### config.mk
export PLATFORM = ihp-sg13g2
export DESIGN_NAME = iommu_fq_writer
export DESIGN_NICKNAME = d
export VERILOG_FILES = /design/src/rtl/iommu_fq_writer.sv
export SDC_FILE = /design/constraint.sdc
export NUM_CORES = 1
export LEC_CHECK = 0
export BUFFER_PORTS_ARGS = -buffer_cell sg13g2_buf_4
export CAP_MARGIN = 10
export CORE_ASPECT_RATIO = 1.75
export CORE_MARGIN = 25
export CORE_UTILIZATION = 25
export DETAILED_ROUTE_END_ITERATION = 12
export GPL_ROUTABILITY_DRIVEN = 0
export GPL_TIMING_DRIVEN = 0
export PLACE_DENSITY = 0.42
export SLEW_MARGIN = 10
export SYNTH_ARGS = -nofsm -noshare
export SYNTH_HDL_FRONTEND = slang
export SYNTH_SLANG_ARGS = --single-unit
### constraint.sdc
create_clock -name clk_i -period 2.82 [get_ports clk_i]
set_input_delay 0.282 -clock clk_i [delete_from_list [all_inputs] [get_ports clk_i]]
set_output_delay 0.282 -clock clk_i [all_outputs]
set_load 0.1 [all_outputs]
### src/rtl/iommu_fq_writer.sv
// Fault-queue writer: packs fault reports into 32-byte records and writes them into the
// memory-resident circular fault queue. Define IOMMU_FQ_IOTVAL2_EN to carry iotval2 in beat 3.
module iommu_fq_writer #(
    parameter int LOG2_MAX_ENTRIES = 12
) (
    input  logic                        clk_i,
    input  logic                        rst_ni,
    input  logic [43:0]                 fqb_ppn_i,
    input  logic [4:0]                  fqb_log2szm1_i,
    input  logic [LOG2_MAX_ENTRIES-1:0] fqh_i,
    input  logic                        fqen_i,
    input  logic                        fqmf_clr_i,
    input  logic                        fqof_clr_i,
    input  logic                        fip_clr_i,
    input  logic                        ev_valid_i,
    output logic                        ev_ready_o,
    input  logic [11:0]                 ev_cause_i,
    input  logic [5:0]                  ev_ttyp_i,
    input  logic [23:0]                 ev_did_i,
    input  logic [19:0]                 ev_pid_i,
    input  logic                        ev_pv_i,
    input  logic                        ev_priv_i,
    input  logic [63:0]                 ev_iotval_i,
    input  logic [63:0]                 ev_iotval2_i,
    output logic                        mem_req_o,
    output logic [63:0]                 mem_addr_o,
    output logic [63:0]                 mem_wdata_o,
    output logic                        mem_last_o,
    input  logic                        mem_gnt_i,
    input  logic                        mem_resp_i,
    input  logic                        mem_err_i,
    output logic [LOG2_MAX_ENTRIES-1:0] fqt_o,
    output logic                        fqon_o,
    output logic                        fqmf_o,
    output logic                        fqof_o,
    output logic                        fip_o,
    output logic [1:0]                  dbg_state_o
);

    // Event handshake: an event transfers on a rising edge where ev_valid_i && ev_ready_o;
    // memory beats transfer on a rising edge where mem_req_o && mem_gnt_i.
    typedef enum logic [1:0] {
        ST_OFF   = 2'd0,
        ST_IDLE  = 2'd1,
        ST_WRITE = 2'd2,
        ST_RESP  = 2'd3
    } state_e;

    localparam logic [5:0]                  MAX_SZ = 6'(LOG2_MAX_ENTRIES);
    localparam logic [LOG2_MAX_ENTRIES-1:0] ONE    = 1;

    state_e                      state_q, state_d;
    logic [LOG2_MAX_ENTRIES-1:0] tail_q, tail_d, mask, tail_inc;
    logic [1:0]                  beat_q, beat_d;
    logic [63:0]                 beat0_q, iotval_q, addr_q, rec_addr, beat3;
    logic [5:0]                  qsz;
    logic                        fqmf_q, fqof_q, fip_q, ready_q, ready_d;
    logic                        ev_fire, full, latch_ev, set_of, set_mf, set_fip, clr_flags;

`ifdef IOMMU_FQ_IOTVAL2_EN
    logic [63:0] iotval2_q;
    assign beat3 = iotval2_q;
`else
    logic unused_iotval2;
    assign unused_iotval2 = ^ev_iotval2_i;
    assign beat3          = '0;
`endif

    // Queue size is 2^(log2szm1+1) records, never larger than the pointer width allows.
    always_comb begin
        qsz = {1'b0, fqb_log2szm1_i} + 6'd1;
        if (qsz > MAX_SZ) qsz = MAX_SZ;
        mask = '0;
        for (int i = 0; i < LOG2_MAX_ENTRIES; i++) begin
            mask[i] = (i < int'(qsz));
        end
    end

    assign tail_inc = (tail_q + ONE) & mask;
    assign full     = (tail_inc == fqh_i);
    assign rec_addr = {8'd0, fqb_ppn_i, 12'd0}
                    + ({{(64-LOG2_MAX_ENTRIES){1'b0}}, tail_q} << 5);
    assign ev_fire  = ev_valid_i & ready_q;

    always_comb begin
        state_d    = state_q;
        tail_d     = tail_q;
        beat_d     = beat_q;
        latch_ev   = 1'b0;
        set_of     = 1'b0;
        set_mf     = 1'b0;
        set_fip    = 1'b0;
        clr_flags  = 1'b0;
        mem_req_o  = 1'b0;
        mem_last_o = 1'b0;
        case (state_q)
            ST_OFF: begin
                if (fqen_i) begin
                    state_d   = ST_IDLE;
                    tail_d    = '0;
                    clr_flags = 1'b1;
                end
            end
            ST_IDLE: begin
                if (!fqen_i) begin
                    state_d = ST_OFF;
                end else if (ev_fire && !fqmf_q && !fqof_q) begin
                    if (full) begin
                        set_of = 1'b1;
                    end else begin
                        latch_ev = 1'b1;
                        beat_d   = 2'd0;
                        state_d  = ST_WRITE;
                    end
                end
            end
            ST_WRITE: begin
                mem_req_o  = 1'b1;
                mem_last_o = (beat_q == 2'd3);
                if (mem_gnt_i) begin
                    beat_d = beat_q + 2'd1;
                    if (beat_q == 2'd3) state_d = ST_RESP;
                end
            end
            ST_RESP: begin
                if (mem_resp_i) begin
                    if (mem_err_i) begin
                        set_mf = 1'b1;
                    end else begin
                        tail_d  = tail_inc;
                        set_fip = 1'b1;
                    end
                    state_d = ST_IDLE;
                end
            end
            default: state_d = ST_OFF;
        endcase
    end

    // Ready is registered so it reads 0 while reset is held.
    assign ready_d = (state_d == ST_OFF) || (state_d == ST_IDLE);

    always_ff @(posedge clk_i or negedge rst_ni) begin
        if (!rst_ni) begin
            state_q  <= ST_OFF;
            tail_q   <= '0;
            beat_q   <= '0;
            ready_q  <= 1'b0;
            beat0_q  <= '0;
            iotval_q <= '0;
            addr_q   <= '0;
            fqmf_q   <= 1'b0;
            fqof_q   <= 1'b0;
            fip_q    <= 1'b0;
        end else begin
            state_q <= state_d;
            tail_q  <= tail_d;
            beat_q  <= beat_d;
            ready_q <= ready_d;
            if (latch_ev) begin
                beat0_q  <= {ev_did_i, ev_ttyp_i, ev_priv_i, ev_pv_i, ev_pid_i, ev_cause_i};
                iotval_q <= ev_iotval_i;
                addr_q   <= rec_addr;
            end
            // Set beats a same-cycle clear pulse.
            if (set_mf)                        fqmf_q <= 1'b1;
            else if (clr_flags || fqmf_clr_i)  fqmf_q <= 1'b0;
            if (set_of)                        fqof_q <= 1'b1;
            else if (clr_flags || fqof_clr_i)  fqof_q <= 1'b0;
            if (set_fip)                       fip_q  <= 1'b1;
            else if (fip_clr_i)                fip_q  <= 1'b0;
        end
    end

`ifdef IOMMU_FQ_IOTVAL2_EN
    always_ff @(posedge clk_i or negedge rst_ni) begin
        if (!rst_ni)       iotval2_q <= '0;
        else if (latch_ev) iotval2_q <= ev_iotval2_i;
    end
`endif

    always_comb begin
        case (beat_q)
            2'd0:    mem_wdata_o = beat0_q;
            2'd1:    mem_wdata_o = '0;
            2'd2:    mem_wdata_o = iotval_q;
            default: mem_wdata_o = beat3;
        endcase
    end

    assign mem_addr_o  = addr_q;
    assign ev_ready_o  = ready_q;
    assign fqt_o       = tail_q;
    assign fqon_o      = (state_q != ST_OFF);
    assign fqmf_o      = fqmf_q;
    assign fqof_o      = fqof_q;
    assign fip_o       = fip_q;
    assign dbg_state_o = state_q;

endmodule

Word level (Yosys, flattened, before mapping). Index checks and enable logic that the tools add are counted.

$add $sub $neg: 4. Magnitude comparators: 13. Equal/unequal tests: 14. Muxes and demuxes: 43. Bitwise operators: 2. Reduce and logical (&&, ||, !) cells: 18.

Operators by type and width (count): one-hot mux 64 bit (2 select lines) (1); adder 56 x 17 -> 57 bit (1); two-way mux 12 bit (3); less-than comparator 3 x 6 -> 1 bit, first input constant (4); less-than comparator 4 x 6 -> 1 bit, first input constant (4); two-way mux 1 bit (24); one-hot mux 12 bit (2 select lines) (1); two-way mux 2 bit (11); != test 2 bit, second input constant (7); adder 12 x 1 -> 12 bit, second input constant (1); AND 12 bit (1); == test 12 bit (1); less-than comparator 1 x 6 -> 1 bit, first input constant (2); less-than comparator 2 x 6 -> 1 bit, first input constant (2); nonzero test 2 bit (6); == test 2 bit, second input constant (4); one-hot mux 2 bit (4 select lines) (1); adder 5 x 1 -> 6 bit, second input constant (1); greater-than comparator 6 x 4 -> 1 bit, second input constant (1); zero test 2 bit (3); two-way mux 6 bit (1); AND reduction 5 bit (1); == test 2 x 1 -> 1 bit, second input constant (2); one-hot mux 2 bit (2 select lines) (1); other kinds (6) (10).

Input bits: 263. Register bits: 212. Output and inout bits: 149.

Depth between registers and ports, before layout. Gate-level depths: netlist (run 1).

Depth in word-level cells: 12. Mapped depth: 15.

Least setup slack after synthesis (run 1). OpenSTA, ideal clock, no wires.

Path kind: register -> output. Start point: reg state_q[1] (netlist: dbg_state_o[1]). End point: out mem_last_o. Slack: 570 ps. Buffers on the path: 1. Arrival time: 1968 ps. Cell stages (with the launch flop): 4. Cell sequence: dfrbpq_1 -> buf_1 -> nor2b_1 -> and3_1.

Longest elaborated chain between the ends: 2.

Ends and longest elaborated chain: start: declaration (line 52) `state_e state_q, state_d;`; start signal: assignment (line 156) `state_q <= state_d;`; == test 2 bit (line 96) `case (state_q)`; two-way mux 1 bit (line 96); end: declaration (line 28) `output logic mem_last_o,`.

Every way passes these cells.

Worst setup path after layout (run 1).
Start point: reg tail_q[1] (netlist: fqt_o[1]). End point: reg iotval_q[33].

Longest elaborated chain between the ends: 7.

Ends and longest elaborated chain: start: declaration (line 53) `logic [LOG2_MAX_ENTRIES-1:0] tail_q, tail_d, mask, tail_inc;`; start signal: assignment (line 157) `tail_q <= tail_d;`; adder 12 x 1 -> 12 bit (line 79) `assign tail_inc = (tail_q + ONE) & mask;`; AND 12 bit (line 79); == test 12 bit (line 80) `assign full = (tail_inc == fqh_i);`; two-way mux 1 bit (line 108) `if (full) begin`; two-way mux 1 bit (line 107) `end else if (ev_fire && !fqmf_q && !fqof_q) begin`; two-way mux 1 bit (line 105) `if (!fqen_i) begin`; two-way mux 1 bit (line 96); end signal: assignment (line 162) `iotval_q <= ev_iotval_i;`; end: declaration (line 55) `logic [63:0] beat0_q, iotval_q, addr_q, rec_addr, beat3;`.

Every way passes these cells. A chain may end at the register's enable or synchronous reset.

==> metrics.csv, run 1 <==
stage,metric,value,unit
final_layout,final_common_cell,buf_4,
timing,relSlewSlack,0.800,
timing,holdWs,0.143,ns
synthesis,yosysWarnings,1,
synthesis,synth_cell_types,37,
die,start_util,0.252,
synthesis,synthesis.area,19800,um^2
timing,setup_tns,0,ns
cts,clk_path_buf_depth,3,
synthesis,synthCells,1013,
min_path,min_path_type,primary input to register,
setup_path,critical_path.max_stage_delay,0.32,ns
power_and_ir_drop,ir_worst_vdd,9.93,mV
status,status,"finished, violations left",
die,rows,98,
drt,routed-wl-metal3,29.0,mm
die,die_x,263,um
placed_design,io_buffers,329,
die,top_level_ports,412,
synthesis,yosysSeqAreaShare,0.496,
setup_path,path_buf_inv,9,
final_layout,drive_gt1_frac,0.295,
setup_path,worst-setup-path-type,register to register,
drt,firstDrtPassIters,4,
drt,metal2_length,31.7,mm
drt,vias,8922,
global_routing,grt.overflow.total,0,
synthesis,synth_seq_cells,200,
timing,fin_crit_sh,0.937,
die,num_tap_cells,0,
power_and_ir_drop,powerDensity,613,nW/um^2
setup_path,critical-path-slowest-cell,nor4_1,
global_routing,grt_pass1_wl,85.7,mm
cts,htreeDepth,5,
final_layout,fin_util,0.352,
setup_path,critPathTopFamily,buffers and inverters,
timing,slew_violations,0,
setup_path,path_cells,buf_8 -> buf_1 -> nand3_1 -> buf_2 -> nor4_1 -> xor2_1 -> nand2_1 -> xor2_1 -> nand4_1 -> buf_4 -> and2_2 -> buf_8 -> buf_16 -> buf_4 -> buf_16 -> buf_2 -> mux2_1,
timing,clock_skew,0.0102,ns
setup_path,cp-start-kind,register,
setup_path,end_kind,register,
cts,cts_made_buffers,49,
synthesis,syn_area_per_cell,19.5,um^2
global_routing,grt_max_degree,17,
final_layout,insertedDiodeCount,0,
timing,max_freq,378,MHz
job,maxCapViolations,0,
die,core,78400,um^2
setup_path,worstPathMaxFanout,8,
global_routing,grt_usage,0.0729,
drt,wl,61.3,mm
drt,ant_nets,0,
final_layout,layout_common_cells,"buf_4 (337), dfrbpq_1 (200), mux2_1 (182)",
setup_path,worstPathArrival,2.82,ns
timing,period_minus_slack,2.64,ns
cts,clkSlewWorstSetupHoldPaths,0.03,ns
setup_path,required,3.00,ns
cts,ctsHoldBuffers,0,
drt,drc,0,
timing,rsz0062_at_grt,false,
global_routing,grt_pass1_vias,9702,
cts,cts_num_sinks,200,
drt,wire_per_inst,40.8,um
drt,viasPerCell,5.94,
timing,drv_fanout,1,
power_and_ir_drop,p_leak,3.41,uW
die,die_y,422,um
placed_design,hpwl,51.0,mm
die,die_area,111000,um^2
final_layout,fin_nets,1760,
drt,dr_wl_metal4,672,um
cts,cts_tree,done,
cts,cts-root-buf,buf_16,
drt,drt_iter0_drc,440,
cts,clk_latency,0.30,ns
timing,setup_viol,0,
synthesis,synth_flop_cell,dfrbpq_1,
global_routing,antenna_found_initial,1,
status,violations,max-fanout violations,
cts,cts_setup_buffers,0,
final_layout,synthToLayoutAreaGrowth,39.8,%
timing,hold_viol,0,
timing,worst_slew_pin_slew,0.502,ns
-- flip-flops by register name, summed over array words and instances, names as in the netlist --
name	flops
dbg_state_o	2
mem_addr_o	52
ev_ready_o	1
fqt_o	12
iotval_q	64
fip_o	1
beat_q	2
beat0_q	64
fqof_o	1
fqmf_o	1
-- Yosys cell counts, drive strengths merged, types with 2 or more instances --
cell type | number | area [um^2]
xor2 | 18 | 261
and2 | 17 | 156
o21ai | 34 | 308
nand3b | 3 | 38.1
dfrbpq | 200 | 9800
inv | 17 | 92.5
a22oi | 4 | 43.4
nor4 | 8 | 98.0
a21oi | 86 | 780
nand2 | 153 | 1110
nand4 | 19 | 207
nor2 | 32 | 236
a21o | 11 | 140
buf | 101 | 1670
xnor2 | 40 | 581
mux2 | 183 | 3320
nor3 | 13 | 132
nand2b | 16 | 145
or2 | 3 | 27.2
nand3 | 24 | 218
a221oi | 6 | 87.1
nor2b | 5 | 45.4
or3 | 2 | 25.4
and4 | 7 | 102
and3 | 9 | 114
-- per-stage QoR --
| stage | setup slack, ns | power [uW] | instance area [um^2] | std cells |
|---|---|---|---|---|
| 2_1_floorplan | 0.570 | 11100 | 19800 | 1024 |
| 3_3_place_gp | 0.446 | 13300 | 24600 | 1353 |
| 3_5_place_dp | -0.542 | 13500 | 25300 | 1446 |
| 4_1_cts | 0.000300 | 17100 | 27600 | 1503 |
| 5_1_grt | 0.0202 | 17600 | 27600 | 1503 |
| 6_report | 0.177 | 16900 | 27600 | 1503 |
-- worst paths after layout --
path / depth (start not counted) / to / startpoint / slack [ns]
worst max-delay path: 17 / iotval_q[33]$_DFFE_PN0P_ / fqt_o[1]$_DFFE_PN0P_ / 0.18
worst min-delay path: 2 / fip_o$_DFFE_PN0P_ / fip_clr_i / 0.14
worst max register to register: 17 / iotval_q[33]$_DFFE_PN0P_ / fqt_o[1]$_DFFE_PN0P_ / 0.18
worst min register to register: 2 / mem_addr_o[55]$_DFFE_PN0P_ / mem_addr_o[55]$_DFFE_PN0P_ / 0.29
max in group asynchronous: 6 / beat0_q[16]$_DFFE_PN0P_ / rst_ni / 1.36
min in group asynchronous: 3 / mem_addr_o[43]$_DFFE_PN0P_ / rst_ni / 0.58
-- worst reg2reg max path, stage by stage (launching register included) --
cell and delay (ns):
dfrbpq_1 0.19, buf_8 0.08, buf_1 0.16, nand3_1 0.12, buf_2 0.15, nor4_1 0.32, xor2_1 0.17, nand2_1 0.08
xor2_1 0.12, nand4_1 0.06, buf_4 0.11, and2_2 0.11, buf_8 0.08, buf_16 0.07, buf_4 0.20, buf_16 0.14
buf_2 0.17, mux2_1 0.20
-- power breakdown --
part	switching, uW	internal [uW]
Clock	1090	2530
Sequential	412	5590
Combinational	4950	2370
-- routing by layer --
metal,global-route usage,share of wire,vias up
Metal5,0,0.00011,-
Metal4,0.000194,0.011,2
Metal3,0.121,0.47,125
Metal2,0.175,0.52,4217
Metal1,-,-,4578
-- cell type report --
cell class / count / area [um^2]
flip-flops and latches: 200 / 9800
inverters: 17 / 92.5
multi-input cells: 694 / 8200
tie cells: 12 / 87.1
clock inverters: 8 / 43.5
plain buffers: 101 / 1670
fillers: 4976 / 50800
clock buffers: 49 / 2220
repair buffers: 422 / 5510
-- cells by family (layout without fill, tap and decap cells) --
group           after synthesis  after routing  synth area share
compound gates              141            141            0.0688
xor+xnor                     58             58            0.0426
flops                       200            200             0.496
mux                         183            183             0.168
other cells                   1             12          0.000367
buf+inv                     118            597            0.0894
simple gates                312            312             0.135
-- timing repair --
action                                  4_1_cts  5_1_grt
endpoints found under the setup margin      139      112
hold endpoints to repair                      0        0
cloned                                        0        0
gates resized for setup                      11       11
pin swaps                                     0        1
Power figures use the tool's default switching activity.
==> run 2, diff against run 1 <==
--- a/config.mk
+++ b/config.mk
@@ -7,13 +7,15 @@
 export LEC_CHECK = 0
 export BUFFER_PORTS_ARGS = -buffer_cell sg13g2_buf_4
 export CAP_MARGIN = 10
+export CELL_PAD_IN_SITES_DETAIL_PLACEMENT = 1
+export CELL_PAD_IN_SITES_GLOBAL_PLACEMENT = 2
 export CORE_ASPECT_RATIO = 1.75
 export CORE_MARGIN = 25
 export CORE_UTILIZATION = 25
 export DETAILED_ROUTE_END_ITERATION = 12
 export GPL_ROUTABILITY_DRIVEN = 0
 export GPL_TIMING_DRIVEN = 0
-export PLACE_DENSITY = 0.42
+export PLACE_DENSITY = 0.6
 export SLEW_MARGIN = 10
 export SYNTH_ARGS = -nofsm -noshare
 export SYNTH_HDL_FRONTEND = slang
==> run 2 against run 1 <==
Compared with the run above: the flow still finishes with violations (max-fanout violations); non-clock buffer count rose by 3; clock skew rose by 0.0017 ns; combinational power barely moved; wire length rose by 3.9%; cell area barely moved; clock power barely moved; cell count rose by 0.20%; setup slack got worse by 0.013 ns; register-to-register slack barely moved; first-iteration DRC count fell by 20%; critical endpoint is now beat0_q[31]$_DFFE_PN0P_; highest routed layer is now Metal4.
==> metrics.csv, run 2 (synthesis results as in run 1) <==
stage,metric,value,unit,change
status,violations,max-fanout violations,,unchanged
drt,ant_nets,0,,unchanged
die,core,78400,um^2,unchanged
timing,worst_slew_pin_slew,0.532,ns,was 0.502 ns
power_and_ir_drop,comb_power_share,0.433,,was 0.432
cts,clk_path_buf_depth,3,,unchanged
global_routing,grt_usage,0.0758,,was 0.0729
setup_path,worstPathArrival,2.83,ns,was 2.82 ns
final_layout,fin_nets,1763,,was 1760
cts,ctsHoldBuffers,0,,unchanged
drt,drt_iter0_drc,351,,was 440
setup_path,worst-setup-path-type,register to register,,unchanged
placed_design,placed_cells,1449,,was 1446
power_and_ir_drop,powerDensity,614,nW/um^2,was 613 nW/um^2
job,maxCapViolations,0,,unchanged
power_and_ir_drop,switchingPower,6490,uW,was 6460 uW
global_routing,grt_pass1_wl,89.6,mm,was 85.7 mm
power_and_ir_drop,clkPwrFrac,0.213,,was 0.214
drt,vias,8963,,was 8922
power_and_ir_drop,switching_share,0.382,,was 0.381
timing,setup_viol,0,,unchanged
status,status,"finished, violations left",,unchanged
final_layout,synthToLayoutAreaGrowth,39.9,%,was 39.8%
drt,wire_per_inst,42.3,um,was 40.8 um
power_and_ir_drop,p_leak,3.30,uW,was 3.41 uW
final_layout,final_common_cell,buf_4,,unchanged
min_path,min_to,fip_o$_DFFE_PN0P_,,unchanged
drt,viasPerCell,5.95,,was 5.94
timing,slew_violations,0,,unchanged
min_path,min_path_type,primary input to register,,unchanged
setup_path,worstReg2RegStart,fqt_o[1]$_DFFE_PN0P_,,unchanged
timing,holdWs,0.142,ns,was 0.143 ns
cts,cts-root-buf,buf_16,,unchanged
cts,clkSlewWorstSetupHoldPaths,0.02,ns,was 0.03 ns
timing,clock_skew,0.0119,ns,was 0.0102 ns
die,die_y,422,um,unchanged
power_and_ir_drop,power.internal,10500,uW,about the same
setup_path,end_kind,register,,unchanged
drt,drc,0,,unchanged
global_routing,grt_max_degree,17,,unchanged
final_layout,insertedDiodeCount,0,,unchanged
timing,max_freq,376,MHz,was 378 MHz
cts,cts_num_sinks,200,,unchanged
drt,firstDrtPassIters,4,,unchanged
timing,fin_crit_sh,0.942,,was 0.937
final_layout,layout_common_cells,"buf_4 (336), dfrbpq_1 (200), mux2_1 (182)",,"was buf_4 (337), dfrbpq_1 (200), mux2_1 (182)"
final_layout,fill_cells,5374,,was 4976
timing,drv_fanout,1,,unchanged
die,num_tap_cells,0,,unchanged
setup_path,required,2.99,ns,was 3.00 ns
power_and_ir_drop,ir_worst_vdd,11.4,mV,was 9.93 mV
cts,htreeDepth,5,,unchanged
final_layout,fin_cells,1506,,was 1503
timing,period_minus_slack,2.66,ns,was 2.64 ns
min_path,min_delay_path_depth,2,,unchanged
die,rows,98,,unchanged
setup_path,reg2reg_slack,0.16,ns,was 0.18 ns
power_and_ir_drop,seq_power_share,0.353,,was 0.354
cts,clk_latency,0.30,ns,about the same
final_layout,drive_gt1_frac,0.295,,about the same
global_routing,antenna_found_initial,0,,was 1
setup_path,r2r_cells,19,,was 17
placed_design,hpwl,53.2,mm,was 51.0 mm
die,die_area,111000,um^2,unchanged
die,top_level_ports,412,,unchanged
global_routing,grt_pass1_vias,10161,,was 9702
global_routing,grt.overflow.total,0,,unchanged
min_path,hold_start,fip_clr_i,,unchanged
cts,cts_tree,done,,unchanged
placed_design,io_buffers,329,,unchanged
die,start_util,0.252,,unchanged
setup_path,r2r_end,beat0_q[31]$_DFFE_PN0P_,,was iotval_q[33]$_DFFE_PN0P_
drt,wl,63.7,mm,was 61.3 mm
cts,cts_made_buffers,49,,unchanged
die,die_x,263,um,unchanged
setup_path,worstPathMaxFanout,8,,unchanged
cts,cts_resized,19,,was 11
setup_path,cp-start-kind,register,,unchanged
timing,rsz0062_at_grt,false,,unchanged
timing,relSlewSlack,0.788,,was 0.800
cts,cts_setup_buffers,0,,unchanged
timing,hold_viol,0,,unchanged
-- run 2: cell types whose count changed in the layout (fill, tap and decap cells not counted) --
cell and delta:
buf_1 +1, buf_2 +2, buf_4 -1, buf_8 +1, nor4_1 +1, nor4_2 -1
-- run 2: worst max-delay path, cell delays in order (launching register included) --
cell and delay (ns):
dfrbpq_1 0.20, buf_8 0.08, buf_2 0.13, and4_1 0.19, buf_8 0.09, buf_2 0.12
and3_2 0.17, buf_8 0.08, mux2_2 0.18, xnor2_1 0.07, and4_1 0.16, nand4_1 0.13
buf_4 0.13, and2_2 0.09, buf_8 0.08, buf_16 0.08, buf_8 0.12, buf_16 0.10
buf_2 0.15, mux2_1 0.17
-- run 2: stage by stage --
stage | setup WS, ns | utilization | cell area, um^2 | TNS [ns] | total power [uW]
after floorplan | 0.570 | - | 19800 | 0 | 11100
after global placement | 0.512 | 0.314 | 24600 | 0 | 13300
after detailed placement | -0.631 | 0.323 | 25300 | -70.00 | 13500
after CTS | 0.0367 | 0.352 | 27600 | 0 | 17200
after global routing | 0.00112 | 0.353 | 27700 | 0 | 17700
final | 0.163 | 0.353 | 27700 | 0 | 17000
-- run 2: final cells by class --
cell class,instances,area (um^2),area share
Buffer,101,1670,0.0606
Clock buffer,49,2220,0.0804
Clock inverter,8,43.5,0.00157
Inverter,17,92.5,0.00335
Multi-Input combinational cell,694,8190,0.296
Sequential cell,200,9800,0.354
Tie cell,12,87.1,0.00315
Timing Repair Buffer,425,5540,0.200
-- run 2: routing by layer --
layer   routed length (um)  GRT usage  part of all wire
Metal3               30000      0.126              0.47
Metal4                 325          0            0.0051
Metal5                   0          0                 0
Metal2               33400      0.182              0.52
-- run 2: power by group through the flow --
| stage | Combinational [uW] | Clock [uW] | Sequential, uW |
|---|---|---|---|
| floorplan | 4030 | 0 | 7070 |
| global placement | 7280 | 0 | 6020 |
| CTS | 7470 | 3690 | 6020 |
| global route | 7740 | 3820 | 6110 |
| detailed placement | 7450 | 0 | 6030 |
| finish | 7360 | 3620 | 6000 |
-- run 2: how the worst max path moves through the flow --
stage / startpoint / endpoint / slack, ns / cells after the start
after floorplan: dbg_state_o[1]$_DFF_PN0_ / mem_last_o / 0.57 / 3
after global placement: fqb_log2szm1_i[2] / mem_addr_o[30]$_DFFE_PN0P_ / 0.51 / 14
after detailed placement: fqt_o[1]$_DFFE_PN0P_ / mem_addr_o[6]$_DFFE_PN0P_ / -0.63 / 19
after CTS: fqt_o[8]$_DFFE_PN0P_ / iotval_q[0]$_DFFE_PN0P_ / 0.04 / 16
after global routing: fqt_o[1]$_DFFE_PN0P_ / beat0_q[32]$_DFFE_PN0P_ / 0.001 / 19
final: fqt_o[1]$_DFFE_PN0P_ / beat0_q[31]$_DFFE_PN0P_ / 0.16 / 19
==> run 3, diff against run 2 <==
--- a/config.mk
+++ b/config.mk
@@ -5,7 +5,7 @@
 export SDC_FILE = /design/constraint.sdc
 export NUM_CORES = 1
 export LEC_CHECK = 0
-export BUFFER_PORTS_ARGS = -buffer_cell sg13g2_buf_4
+export BUFFER_PORTS_ARGS = -buffer_cell sg13g2_buf_2
 export CAP_MARGIN = 10
 export CELL_PAD_IN_SITES_DETAIL_PLACEMENT = 1
 export CELL_PAD_IN_SITES_GLOBAL_PLACEMENT = 2
@@ -15,7 +15,7 @@
 export DETAILED_ROUTE_END_ITERATION = 12
 export GPL_ROUTABILITY_DRIVEN = 0
 export GPL_TIMING_DRIVEN = 0
-export PLACE_DENSITY = 0.6
+export PLACE_DENSITY = 0.62
 export SLEW_MARGIN = 10
 export SYNTH_ARGS = -nofsm -noshare
 export SYNTH_HDL_FRONTEND = slang
==> constraint.sdc (replaced) <==
create_clock -name clk_i -period 2.2 [get_ports clk_i]
set_input_delay 0.22 -clock clk_i [delete_from_list [all_inputs] [get_ports clk_i]]
set_output_delay 0.22 -clock clk_i [all_outputs]
set_load 0.1 [all_outputs]
==> run 3 against run 2 <==
Compared with the run above: the flow still finishes with violations (max-fanout violations); total power grew 26%; register-to-register slack got worse by 0.08 ns; wire length is 1.3% higher; core utilization decreased by 0.66 points; clock skew is 0.00074 ns lower; critical path depth shrank 3; cell area shrank 1.9%; worst hold slack got worse by 0.078 ns; clock power up 29%; count of clock-buffer cells in the layout did not move; sequential cell count is the same.
==> metrics.csv, run 3 (synthesis results as in run 1) <==
stage,metric,value,unit,change
die,top_level_ports,412,,unchanged
global_routing,metal4_usage,0,,unchanged
drt,wire_per_inst,41.9,um,was 42.3 um
final_layout,fill_cells,5433,,was 5374
global_routing,grt.overflow.total,0,,unchanged
power_and_ir_drop,powerDensity,790,nW/um^2,was 614 nW/um^2
drt,viasPerCell,5.92,,was 5.95
power_and_ir_drop,power,21400,uW,was 17000 uW
die,die_y,422,um,unchanged
cts,cts_num_sinks,200,,unchanged
die,num_tap_cells,0,,unchanged
final_layout,fin_cells,1540,,was 1506
setup_path,worstPathArrival,2.34,ns,was 2.83 ns
timing,period_minus_slack,2.16,ns,
global_routing,grt_busiest_layer,Metal2,,unchanged
final_layout,fin_util,0.346,,was 0.353
setup_path,worst-setup-path-type,primary input to register,,was register to register
power_and_ir_drop,ir_worst_vdd,10.4,mV,was 11.4 mV
die,die_area,111000,um^2,unchanged
final_layout,fin_nets,1797,,was 1763
cts,clkSlewWorstSetupHoldPaths,0.02,ns,about the same
timing,fin_crit_sh,0.980,,
drt,drt_iter0_drc,310,,was 351
setup_path,path_cells,buf_2 -> buf_4 -> buf_1 -> nor3_2 -> a21o_1 -> nand4_1 -> a221oi_1 -> and4_1 -> nand4_1 -> buf_4 -> and2_2 -> buf_16 -> buf_16 -> buf_16 -> buf_16 -> mux2_1,,was buf_8 -> buf_2 -> and4_1 -> buf_8 -> buf_2 -> and3_2 -> buf_8 -> mux2_2 -> xnor2_1 -> and4_1 -> nand4_1 -> buf_4 -> and2_2 -> buf_8 -> buf_16 -> buf_8 -> buf_16 -> buf_2 -> mux2_1
global_routing,antenna_found_initial,0,,unchanged
global_routing,grt_usage,0.0757,,was 0.0758
timing,worst_slew_pin_slew,0.312,ns,was 0.532 ns
drt,firstDrtPassIters,4,,unchanged
timing,clock_skew,0.0112,ns,was 0.0119 ns
status,status,"finished, violations left",,unchanged
cts,cts_tree,done,,unchanged
setup_path,cp-start-kind,primary input,,was register
final_layout,insertedDiodeCount,0,,unchanged
cts,htreeDepth,5,,unchanged
setup_path,required,2.38,ns,was 2.99 ns
cts,clk_path_buf_depth,3,,unchanged
setup_path,worstPathMaxFanout,8,,unchanged
die,rows,98,,unchanged
final_layout,regArea,9810,um^2,was 9800 um^2
die,start_util,0.252,,unchanged
timing,slew_violations,0,,unchanged
global_routing,grt_pass1_vias,10205,,was 10161
global_routing,gr-usage-metal3,0.121,,was 0.126
status,violations,max-fanout violations,,unchanged
placed_design,placed_cells,1446,,was 1449
setup_path,end_kind,register,,unchanged
final_layout,synthToLayoutAreaGrowth,37.3,%,was 39.9%
drt,ant_nets,0,,unchanged
cts,cts_made_buffers,49,,unchanged
timing,max_freq,464,MHz,
drt,drc,0,,unchanged
drt,vias,9118,,was 8963
setup_path,reg2reg_slack,0.08,ns,was 0.16 ns
setup_path,path_common_cell,buf_16,,was buf_8
power_and_ir_drop,p_leak,3.32,uW,was 3.30 uW
timing,relSlewSlack,0.876,,was 0.788
die,core,78400,um^2,unchanged
timing,hold_viol,0,,unchanged
cts,ctsHoldBuffers,0,,unchanged
global_routing,grtUsagemetal2,0.188,,was 0.182
die,die_x,263,um,unchanged
placed_design,post_dp_cell_area,23500,um^2,was 25300 um^2
cts,clk_latency,0.30,ns,about the same
timing,rsz0062_at_grt,true,,was false
drt,wl,64.6,mm,was 63.7 mm
cts,cts-root-buf,buf_16,,unchanged
setup_path,critical_path.max_stage_delay,0.23,ns,was 0.20 ns
global_routing,grt_pass1_wl,89.4,mm,was 89.6 mm
timing,drv_fanout,1,,unchanged
job,maxCapViolations,0,,unchanged
min_path,min_path_type,primary input to register,,unchanged
final_layout,final_common_cell,buf_2,,was buf_4
final_layout,multiInputGateArea,8240,um^2,was 8190 um^2
final_layout,layout_common_cells,"buf_2 (347), dfrbpq_1 (195), mux2_1 (182)",,"was buf_4 (336), dfrbpq_1 (200), mux2_1 (182)"
global_routing,grt_max_degree,17,,unchanged
timing,setup_viol,0,,unchanged
placed_design,hpwl,52.4,mm,was 53.2 mm
final_layout,final_area,27100,um^2,was 27700 um^2
final_layout,drive_gt1_frac,0.319,,was 0.295
placed_design,io_buffers,329,,unchanged
setup_path,critical-path-slowest-cell,nor3_2,,was dfrbpq_1
## run 3: cell types whose count changed in the layout (fill, tap and decap cells not counted), sizes merged
cell / delta
buf: +34
## run 3: layer usage
metal | up-vias | wire [um]
Metal1 | 4662 | -
Metal2 | 4380 | 34600
Metal3 | 76 | 29200
Metal4 | 0 | 747
Metal5 | - | 0
## run 3: layout make-up
cell class / count / share of cell area
tie: 12 / 0.00321
clock inverter: 8 / 0.00160
clock buffer: 49 / 0.0819
multi-input combinational: 694 / 0.304
sequential: 200 / 0.361
inverter: 17 / 0.00341
buffer: 96 / 0.0577
timing repair buffer: 464 / 0.187
## run 3: worst max-delay path, delay by kind of cell
| kind | cells | cell delay (ns) |
|---|---|---|
| buffers and inverters | 8 | 0.79 |
| muxes | 1 | 0.14 |
| and+or+nand+nor | 5 | 0.82 |
| AOI/OAI and AO/OA | 2 | 0.38 |
## run 3: power breakdown
group | internal, uW | total, uW | switching [uW]
logic | 2690 | 9080 | 6380
clock network | 3240 | 4670 | 1430
registers | 7160 | 7690 | 522
total | 13100 | 21400 | 8330
## run 3: metrics by stage
stage               setup TNS (ns)  hold WS, ns  setup WS [ns]
detailed placement         -158.21        0.286          -1.21
finish                           0       0.0644         0.0430
floorplan                        0        0.299         0.0120
CTS                              0       0.0236       0.000289
global route                 -2.18       0.0351        -0.0587
global placement           -203.11        0.276          -1.21
## run 3: worst paths after layout
path | to | startpoint | cells past startpoint
max | beat0_q[24]$_DFFE_PN0P_ | fqb_log2szm1_i[2] | 16
min | fip_o$_DFFE_PN0P_ | fip_clr_i | 2
max reg2reg | beat0_q[24]$_DFFE_PN0P_ | fqt_o[3]$_DFFE_PN0P_ | 15
min reg2reg | mem_addr_o[55]$_DFFE_PN0P_ | mem_addr_o[55]$_DFFE_PN0P_ | 2
max in group asynchronous | mem_addr_o[30]$_DFFE_PN0P_ | rst_ni | 5
min in group asynchronous | mem_addr_o[47]$_DFFE_PN0P_ | rst_ni | 3
## run 3: timing repair
action / CTS / global route
pin swaps: 10 / 18
setup buffers: 13 / 29
resized for setup: 80 / 64
setup endpoints to repair: 219 / 196
